## config.mk

```make
export PLATFORM = ihp-sg13g2
export DESIGN_NAME = rps_frame_sequencer
export DESIGN_NICKNAME = d
export VERILOG_FILES = /design/src/rtl/rps_frame_sequencer.sv
export SDC_FILE = /design/constraint.sdc
export NUM_CORES = 1
export LEC_CHECK = 0
export ABC_CLOCK_PERIOD_IN_PS = 1800
export BUFFER_PORTS_ARGS = -buffer_cell sg13g2_buf_4
export CORE_ASPECT_RATIO = 1.5
export CORE_MARGIN = 17
export CORE_UTILIZATION = 53
export DETAILED_ROUTE_END_ITERATION = 8
export HOLD_SLACK_MARGIN = 0.02
export MAX_ROUTING_LAYER = Metal4
export PLACE_DENSITY = 0.79
export SYNTH_ARGS = -nofsm -noshare
export SYNTH_HDL_FRONTEND = slang
export SYNTH_SLANG_ARGS = --single-unit
```

## constraint.sdc

```tcl
create_clock -name clk -period 1.8 [get_ports clk]
set_clock_uncertainty 0.15 [all_clocks]
set_input_delay 0.09 -clock clk [delete_from_list [all_inputs] [get_ports clk]]
set_output_delay 0.09 -clock clk [all_outputs]
set_load 0.02 [all_outputs]
```

## src/rtl/rps_frame_sequencer.sv

```systemverilog
`default_nettype none
// ============================================================================
// Module  : rps_frame_sequencer
// Purpose : Streams one raster frame through a green threshold, accumulates
//           green statistics and classifies the frame as rock/paper/scissors.
// Revision: 1.0 - initial release
// ============================================================================
module rps_frame_sequencer #(
    parameter int LENGTH            = 48,
    parameter int WIDTH             = 64,
    parameter int LEFT              = 16,
    parameter int LOWER_GREEN_ONE   = 0,
    parameter int UPPER_GREEN_ONE   = 100,
    parameter int LOWER_GREEN_TWO   = 120,
    parameter int UPPER_GREEN_TWO   = 255,
    parameter int LOWER_GREEN_THREE = 0,
    parameter int UPPER_GREEN_THREE = 100,
    parameter int ROCK_MAX_SUM      = 400,
    parameter int PAPER_MIN_SPAN    = 24
) (
    input  logic                       clk,
    input  logic                       rst_n,
    input  logic                       start,
    input  logic                       pix_valid,
    output logic                       pix_ready,
    input  logic [23:0]                pix_data,
    output logic                       busy,
    output logic                       res_valid,
    input  logic                       res_ready,
    output logic [1:0]                 res_class,
    output logic [31:0]                res_sum,
    output logic [31:0]                res_sum_left,
    output logic [$clog2(WIDTH)-1:0]   res_left,
    output logic [$clog2(WIDTH)-1:0]   res_right
);

    localparam int CW = $clog2(WIDTH);
    localparam int RW = $clog2(LENGTH);

    typedef enum logic [1:0] {
        IDLE     = 2'd0,
        SCAN     = 2'd1,
        CLASSIFY = 2'd2,
        DONE     = 2'd3
    } state_t;

    state_t          r_state;
    state_t          w_state_nxt;

    logic [RW-1:0]   r_row;
    logic [CW-1:0]   r_col;
    logic [31:0]     r_sum;
    logic [31:0]     r_sum_left;
    logic [CW-1:0]   r_left_t;
    logic [CW-1:0]   r_right_t;
    logic            r_found;

    logic            w_accept;
    logic            w_green;
    logic            w_col_last;
    logic            w_last_beat;
    logic [CW:0]     w_span;

    // Signed int comparison keeps zero / full-scale bounds free of constant-compare folding.
    function automatic logic in_range(input logic [7:0] v, input int lo, input int hi);
        return (int'(v) >= lo) && (int'(v) <= hi);
    endfunction

    assign w_green = in_range(pix_data[7:0],   LOWER_GREEN_ONE,   UPPER_GREEN_ONE)
                  && in_range(pix_data[15:8],  LOWER_GREEN_TWO,   UPPER_GREEN_TWO)
                  && in_range(pix_data[23:16], LOWER_GREEN_THREE, UPPER_GREEN_THREE);

    assign pix_ready   = (r_state == SCAN);
    assign busy        = (r_state != IDLE);
    assign w_accept    = pix_valid && pix_ready;
    assign w_col_last  = (r_col == CW'(WIDTH - 1));
    assign w_last_beat = w_col_last && (r_row == RW'(LENGTH - 1));
    assign w_span      = {1'b0, r_right_t} - {1'b0, r_left_t} + (CW+1)'(1);

    always_ff @(posedge clk or negedge rst_n) begin
        if (!rst_n) begin
            r_state <= IDLE;
        end else begin
            r_state <= w_state_nxt;
        end
    end

    always_comb begin
        w_state_nxt = r_state;
        case (r_state)
            IDLE:     if (start) w_state_nxt = SCAN;
            SCAN:     if (w_accept && w_last_beat) w_state_nxt = CLASSIFY;
            CLASSIFY: w_state_nxt = DONE;
            DONE:     if (res_ready) w_state_nxt = IDLE;
            default:  w_state_nxt = IDLE;
        endcase
    end

    always_ff @(posedge clk or negedge rst_n) begin
        if (!rst_n) begin
            r_row        <= '0;
            r_col        <= '0;
            r_sum        <= '0;
            r_sum_left   <= '0;
            r_left_t     <= '0;
            r_right_t    <= '0;
            r_found      <= 1'b0;
            res_valid    <= 1'b0;
            res_class    <= '0;
            res_sum      <= '0;
            res_sum_left <= '0;
            res_left     <= '0;
            res_right    <= '0;
        end else begin
            case (r_state)
                IDLE: begin
                    if (start) begin
                        r_row      <= '0;
                        r_col      <= '0;
                        r_sum      <= '0;
                        r_sum_left <= '0;
                        r_left_t   <= CW'(WIDTH - 1);
                        r_right_t  <= '0;
                        r_found    <= 1'b0;
                    end
                end
                SCAN: begin
                    if (w_accept) begin
                        if (w_green) begin
                            r_sum   <= r_sum + 32'd1;
                            r_found <= 1'b1;
                            if (int'(r_col) < LEFT) r_sum_left <= r_sum_left + 32'd1;
                            if (r_col < r_left_t)   r_left_t   <= r_col;
                            if (r_col > r_right_t)  r_right_t  <= r_col;
                        end
                        if (w_col_last) begin
                            r_col <= '0;
                            r_row <= r_row + RW'(1);
                        end else begin
                            r_col <= r_col + CW'(1);
                        end
                    end
                end
                CLASSIFY: begin
                    res_sum      <= r_sum;
                    res_sum_left <= r_sum_left;
                    res_valid    <= 1'b1;
                    if (!r_found) begin
                        res_class <= 2'd3;
                        res_left  <= '0;
                        res_right <= '0;
                    end else begin
                        res_left  <= r_left_t;
                        res_right <= r_right_t;
                        if (r_sum <= 32'(ROCK_MAX_SUM))
                            res_class <= 2'd0;
                        else if (w_span >= (CW+1)'(PAPER_MIN_SPAN))
                            res_class <= 2'd1;
                        else
                            res_class <= 2'd2;
                    end
                end
                DONE: begin
                    if (res_ready) res_valid <= 1'b0;
                end
                default: ;
            endcase
        end
    end

endmodule
`default_nettype wire

```

# After elaboration in Yosys (flattened, before gate mapping)
# Index checks and enable logic that the tools add are counted.
[classes] n_addsub=6 n_mux=39 n_reduce_logical=17 order_cmp=8 eq_ne=14
[op_table] cell="$mux W32" n=6
[op_table] cell="$pmux W32 S2" n=2
[op_table] cell="$mux W6" n=14
[op_table] cell="$add A32 B1 Y32 const B" n=2
[op_table] cell="$pmux W6 S2" n=4
[op_table] cell="$le A32 B9 Y1 const B" n=1
[op_table] cell="$le A8 B7 Y1 const B" n=2
[op_table] cell="$reduce_and A5 Y1" n=3
[op_table] cell="$ne A2 B1 Y1 const B" n=7
[op_table] cell="$add A6 B1 Y6 const B" n=2
[op_table] cell="$eq A6 B6 Y1 const B" n=2
[op_table] cell="$mux W2" n=6
[op_table] cell="$ge A8 B7 Y1 const B" n=1
[op_table] cell="$pmux W2 S4" n=1
[op_table] cell="$reduce_and A4 Y1" n=2
[op_table] cell="$add A7 B1 Y7 const B" n=1
[op_table] cell="$ge A7 B5 Y1 const B" n=1
[op_table] cell="$sub A6 B6 Y7" n=1
[op_table] cell="$gt A6 B6 Y1" n=1
[op_table] cell="$lt A6 B5 Y1 const B" n=1
[op_table] cell="$lt A6 B6 Y1" n=1
[op_table] cell="$reduce_and A3 Y1" n=2
[op_table] cell="$reduce_bool A2 Y1" n=3
[op_table] cell="$logic_and A1 B1 Y1" n=5
[op_table] cell="7 further kinds" n=13
[totals] input_bits=29 output_inout_bits=81 reg_bits=170 elab_cells=98

# Logic depth before layout (Yosys ltp)
# Gate-level depths: netlist of run 1.
[logic_depth] word_depth=6 depth_mapped=11 depth_no_buf=7

# Worst setup path after synthesis of run 1
# OpenSTA, ideal clock, no wires.
[synth_timing] path_type="reg2reg" startpoint="reg r_sum[7]" endpoint="reg r_sum[23]" path_stages_with_launch=11 n_path_buf=3 setup_time_ps=119 path_slack_ps=90 arrival_time_ps=1442 period_less_slack_ps=1710 required_time_ps=1531 path_cell_list="dfrbpq_1 > buf_8 > and4_2 > nand4_1 > nor4_2 > buf_8 > and3_1 > buf_8 > nand3_1 > a21o_1 > a21o_1"
[synth_via] elab_chain_len=4
[synth_lines] element="start: declaration" line="52" rtl="logic [31:0] r_sum;"
[synth_lines] element="start signal: assignment" line="130" rtl="r_sum <= r_sum + 32'd1;"
[synth_lines] element="$add A32 B1 Y32" line="130"
[synth_lines] element="$mux W32" line="129" rtl="if (w_green) begin"
[synth_lines] element="$mux W32" line="128" rtl="if (w_accept) begin"
[synth_lines] element="$pmux W32 S2" line="115" rtl="case (r_state)"
# Every way passes these cells. The select of a mux whose other input is x is not followed.
# A chain may end at the register's enable or synchronous reset.

# Worst setup path in the final report of run 1
[layout_timing] startpoint="reg r_sum[20]" endpoint="reg r_sum[27]"
# Same word-level chain as after synthesis.

==> flow_summary.ini, run 1 <==
[outcome]
run_status = complete, but fails checks
violations = fanout limit

[detailed_routing]
drt-total-wl_um = 29900
drt_pass1_iterations = 5
metal3_length_um = 11900
metal4WireLength_um = 1350
wire_per_inst_um = 26.5
routed_via_density = 6.40
post-route-drc-count = 0
ant_nets = 0
dr_total_vias = 7233
drt_iter0_drc = 520
drt-metal2-wl_um = 16700

[placed_design]
place_ws_ns = 0.0738
gp_congestion = 0.621
dp_hpwl_um = 22600
port_buffers = 106

[worst_setup_path]
arrival_ns = 1.80
critical_path_class = reg2reg
worstPathMaxFanout = 6
crit_path_start_kind = register
cp_data_required_time_ns = 1.91
critPathCaptureType = register

[global_route]
grt_max_degree = 17
overflow = 0
grt_pass1_wl_um = 47800
grt_pass1_vias = 7063
grt_antenna_before_repair = 0
grt_use_total_pct = 13.3

[sta]
fin_crit_sh_pct = 94.3
max_freq_mhz = 589
finalCriticalPeriod_ns = 1.70
hold_viol_final = 0
worst_slew_margin_rel_pct = 84.6
drv_fanout = 1
worstMarginPinSlew_ns = 0.386
finalSetupViolCount = 0
final_max_slew_viol_count = 0
fin_setup_tns_ns = 0
grt_setup_unrepaired = false
fin_ws_ns = 0.103

[logic_synthesis]
synthTopCellsByArea = dfrbpq_1 53%, o21ai_1 6.7%, mux2_1 6.0%
synth_seq_cells = 170
synth_top_flop_cell = dfrbpq_1
yosys_warnings = 1
syn_area_um2 = 15700
syn_avg_cell_area_um2 = 17.1
yosys-top-cells-count = 170 x dfrbpq_1, 116 x o21ai_1, 103 x nand2_1
synth_most_common_cell = dfrbpq_1
synth_nets = 944
yosysSeqAreaShare_pct = 53.1
synth_top_area_share_pct = 53.1
yosys.area.top_type = dfrbpq_1
yosysUniqueCellTypes = 33
syn-instance-count = 915

[pwr]
vdd_drop_max_mv = 8.92
pwr-share-comb_pct = 7.4
sw_frac_of_total_pct = 18.3
p_leak_uw = 0.771
p_int_uw = 8270
power.density_nw_per_um2 = 530
seqPwrFrac_pct = 54.4
power_frac_clock_pct = 38.2
switchingPower_uw = 1860

[hold_path]
hold_class = reg2reg

[clock_tree]
cts_buffers = 49
htree_levels = 5
cts_tree = built
clk_latency_ns = 0.37
cts_sinks = 170
cts_buffer_depth = 3
clk_pin_slew_worst_paths_ns = 0.03
clockRootBuffer = buf_8

[die]
io_pins = 110
dieArea_um2 = 42700
rows = 55
core-area_um2 = 29100
die_h_um = 245
n_tap_cell = 0
die_x_um = 174
initial_utilization_pct = 53.8

[finish]
fin_util_pct = 65.6
num-nets-final = 1152
drive_gt1_share_pct = 16.4
diodes = 0
area_growth_pct = 21.9

[job]
cap_violations = 0
==> per-stage QoR <==
step / total power, uW / instance area [um2] / hold slack (ns) / instances
4_1_cts: 10100 / 19100 / 0.140 / 1130
3_3_place_gp: 6250 / 17400 / 0.127 / 1066
3_5_place_dp: 6270 / 17400 / 0.129 / 1066
5_1_grt: 10400 / 19100 / 0.155 / 1131
6_report: 10100 / 19100 / 0.138 / 1131
2_1_floorplan: 6020 / 15700 / 0.0370 / 915
==> critical path, cell delays in order, from the launching register on <==
cell      delay (ns)
dfrbpq_1        0.24
and3_1          0.22
nand4_1         0.26
nor4_1          0.37
and2_1          0.18
o21ai_1         0.06
nand2_1         0.05
nand2_1         0.04
==> final cells by class <==
cell class	count	area, um2
clock inverters	10	54.4
repair buffers	242	2650
flip-flops and latches	170	8330
fillers	1376	10000
clock buffers	49	1500
multi-input cells	623	6380
inverters	37	201
==> power by group through the flow <==
stage	registers [uW]	logic (uW)	clock network [uW]
after detailed placement	5550	727	0
after floorplan	5440	577	0
after global placement	5540	706	0
final	5510	747	3870
after global routing	5530	834	4060
after CTS	5500	736	3890
==> metal layers <==
| layer | track usage [%] | share of wire [%] | vias to the layer above |
|---|---|---|---|
| Metal5 | - | 0 | - |
| Metal1 | - | - | 3712 |
| Metal2 | 27.2 | 56 | 3284 |
| Metal3 | 12.8 | 40 | 237 |
| Metal4 | 0.172 | 4.5 | 0 |
==> timing repair <==
item | 4_1_cts | 5_1_grt
hold endpoints to repair | 27 | 0
resized for setup | 0 | 6
endpoints found under the setup margin | 0 | 8
setup buffers | 0 | 1
hold buffers | 5 | 0
==> registers in the layout, indices dropped and copies added, names as in the netlist <==
signal        cells
r_col             6
r_found           1
r_left_t          6
r_right_t         6
r_row             6
r_state           2
r_sum            32
r_sum_left       32
res_class         2
res_left          6
res_right         6
res_sum          32
res_sum_left     32
res_valid         1
==> final timing paths <==
| check | slack, ns | startpoint | cells past startpoint | end |
|---|---|---|---|---|
| worst max-delay path | 0.10 | r_sum[20]$_DFFE_PN0P_ | 7 | r_sum[27]$_DFFE_PN0P_ |
| worst min-delay path | 0.14 | res_sum_left[2]$_DFFE_PN0P_ | 2 | res_sum_left[2]$_DFFE_PN0P_ |
| worst max register to register | 0.10 | r_sum[20]$_DFFE_PN0P_ | 7 | r_sum[27]$_DFFE_PN0P_ |
| worst min register to register | 0.14 | res_sum_left[2]$_DFFE_PN0P_ | 2 | res_sum_left[2]$_DFFE_PN0P_ |
| max in group asynchronous | 0.76 | rst_n | 5 | r_sum[9]$_DFFE_PN0P_ |
| min in group asynchronous | 0.29 | rst_n | 3 | r_sum[4]$_DFFE_PN0P_ |
==> cell usage in the layout, fill, tap and decap left out, types with 2 or more instances in the layout <==
| cell type | n |
|---|---|
| nand4_1 | 12 |
| nor3_1 | 30 |
| nand2b_1 | 16 |
| nand2_1 | 103 |
| nor4_2 | 6 |
| xnor2_1 | 28 |
| nor2_1 | 68 |
| and3_1 | 13 |
| nor2b_1 | 9 |
| nand3_1 | 30 |
| dfrbpq_1 | 169 |
| inv_1 | 47 |
| and4_2 | 2 |
| nor3_2 | 3 |
| a221oi_1 | 3 |
| and4_1 | 5 |
| nor4_1 | 27 |
| or3_1 | 2 |
| dlygate4sd3_1 | 5 |
| buf_8 | 36 |
| o21ai_1 | 116 |
| buf_16 | 16 |
| buf_4 | 107 |
| mux2_1 | 52 |
| a21o_1 | 12 |
| buf_2 | 11 |
| xor2_1 | 6 |
| a21oi_1 | 37 |
| or2_1 | 6 |
| a22oi_1 | 16 |
| buf_1 | 116 |
| and2_1 | 15 |
| and2_2 | 2 |
==> cell families after synthesis <==
logic type,synth area share (%)
DFF,53.1
muxes,6.14
xor gates and xnor gates,3.15
and+or+nand+nor,20.1
AOI/OAI and AO/OA,11.2
buffers and inverters,6.26
No activity file was read; power rests on OpenSTA's default activity.
==> run 2: changes to the inputs <==
--- a/config.mk
+++ b/config.mk
@@ -7,13 +7,16 @@
 export LEC_CHECK = 0
 export ABC_CLOCK_PERIOD_IN_PS = 1800
 export BUFFER_PORTS_ARGS = -buffer_cell sg13g2_buf_4
+export CELL_PAD_IN_SITES_DETAIL_PLACEMENT = 1
+export CELL_PAD_IN_SITES_GLOBAL_PLACEMENT = 1
 export CORE_ASPECT_RATIO = 1.5
 export CORE_MARGIN = 17
-export CORE_UTILIZATION = 53
+export CORE_UTILIZATION = 43
+export CTS_BUF_LIST = sg13g2_buf_4 sg13g2_buf_8
 export DETAILED_ROUTE_END_ITERATION = 8
 export HOLD_SLACK_MARGIN = 0.02
 export MAX_ROUTING_LAYER = Metal4
-export PLACE_DENSITY = 0.79
+export PLACE_DENSITY_LB_ADDON = 0.08
 export SYNTH_ARGS = -nofsm -noshare
 export SYNTH_HDL_FRONTEND = slang
 export SYNTH_SLANG_ARGS = --single-unit
==> run 2 against run 1 <==
Against the previous run:
- the run still ends with fanout limit unresolved
- highest routed layer unchanged
- die area is 19% higher
- final cell count is 0.80% higher
- critical path type unchanged
- global-route usage is 0.59 points lower
- total power is 6.5% lower
- largest power group unchanged
==> flow_summary.ini, run 2 (synthesis results as in run 1) <==
[sta]
max_freq_mhz = 577
hold_ws_ns = 0.134
grt_setup_unrepaired = true
fin_crit_sh_pct = 96.2
fin_setup_tns_ns = 0
drv_fanout = 1
finalSetupViolCount = 0
worst_slew_margin_rel_pct = 86.4
worstMarginPinSlew_ns = 0.340
final_max_slew_viol_count = 0
hold_viol_final = 0
finalCriticalPeriod_ns = 1.73
fin_ws_ns = 0.0678

[placed_design]
dp_hpwl_um = 27000
place_ws_ns = -0.0745
place_area_um2 = 17500
gp_congestion = 0.598
port_buffers = 106

[global_route]
grt_max_degree = 17
grt_pass1_wl_um = 54900
grt_pass1_vias = 7699
grt_use_total_pct = 12.8
overflow = 0
grt_antenna_before_repair = 0

[finish]
final_cell_mix = 165 x dfrbpq_1, 120 x buf_1, 116 x o21ai_1
diodes = 0
final_common_cell = dfrbpq_1
drive_gt1_share_pct = 17.3
final_area_um2 = 18800
num-nets-final = 1161
n_fill_cell = 2363
area_growth_pct = 20.1

[pwr]
power.density_nw_per_um2 = 503
p_leak_uw = 1.08
vdd_drop_max_mv = 10.2
finalPower_uw = 9470

[die]
io_pins = 110
rows = 61
die_x_um = 190
die_h_um = 268
n_tap_cell = 0
initial_utilization_pct = 43.7
core-area_um2 = 35900
dieArea_um2 = 50900

[clock_tree]
clockRootBuffer = buf_8
clk_latency_ns = 0.31
clk_pin_slew_worst_paths_ns = 0.03
cts_buffers = 49
cts_sinks = 170
htree_levels = 5
cts_tree = built
cts_buffer_depth = 3

[worst_setup_path]
cp_data_required_time_ns = 1.85
critPathCaptureType = register
arrival_ns = 1.78
worstPathMaxFanout = 5
critical_path_class = reg2reg
crit_path_start_kind = register

[outcome]
violations = fanout limit
run_status = complete, but fails checks

[detailed_routing]
post-route-drc-count = 0
dr_total_vias = 7412
drt-total-wl_um = 35000
routed_via_density = 6.50
ant_nets = 0
drt_pass1_iterations = 4
wire_per_inst_um = 30.7
drt_iter0_drc = 437

[job]
cap_violations = 0

[hold_path]
hold_class = reg2reg
[run 2: cell type report]
type	instances	area [um2]	area share (%)
Sequential cell	170	8340	44.3
Multi-Input combinational cell	623	6400	34.0
Clock inverter	10	54.4	0.289
Timing Repair Buffer	251	2690	14.3
Inverter	37	201	1.07
Clock buffer	49	1160	6.14
[run 2: metal layers]
metal   wire length, um  share of wire [%]  track usage, %
Metal2            20400                 58            25.6
Metal3            13600                 39            12.6
Metal4              995                2.8           0.146
Metal5                0                  0               -
[run 2: path summary, 6_finish.rpt]
check	startpoint	to	slack [ns]	depth (start not counted)
max	r_sum_left[8]$_DFFE_PN0P_	r_sum_left[30]$_DFFE_PN0P_	0.07	10
min	res_sum[6]$_DFFE_PN0P_	res_sum[6]$_DFFE_PN0P_	0.13	2
max reg2reg	r_sum_left[8]$_DFFE_PN0P_	r_sum_left[30]$_DFFE_PN0P_	0.07	10
min reg2reg	res_sum[6]$_DFFE_PN0P_	res_sum[6]$_DFFE_PN0P_	0.13	2
max in group asynchronous	rst_n	r_sum[26]$_DFFE_PN0P_	0.77	4
min in group asynchronous	rst_n	r_sum_left[16]$_DFFE_PN0P_	0.38	3
[run 2: worst max-delay path, cell delays in order (launching register included)]
cell	delay, ns
dfrbpq_2	0.19
nand4_1	0.18
buf_2	0.13
nor3_2	0.07
nand4_1	0.18
buf_2	0.13
nor4_2	0.13
buf_2	0.13
and4_1	0.19
o21ai_1	0.06
nor2b_1	0.08
[run 2: metrics by stage]
step | util [%] | cells
floorplan | - | 915
global placement | 48.7 | 1068
detailed placement | 48.7 | 1068
CTS | 52.3 | 1133
global route | 52.5 | 1140
finish | 52.5 | 1140
[run 2: timing repair]
action	CTS	global route
hold buffers	4	0
setup endpoints to repair	5	35
endpoints found under the hold margin	16	0
gates resized for setup	1	12
setup buffers	2	7
pin swaps	3	7
[run 2: power breakdown]
group | total (uW) | internal, uW | switching [uW]
clock network | 3150 | 2010 | 1140
logic | 805 | 281 | 524
registers | 5520 | 5340 | 177
total | 9470 | 7630 | 1840
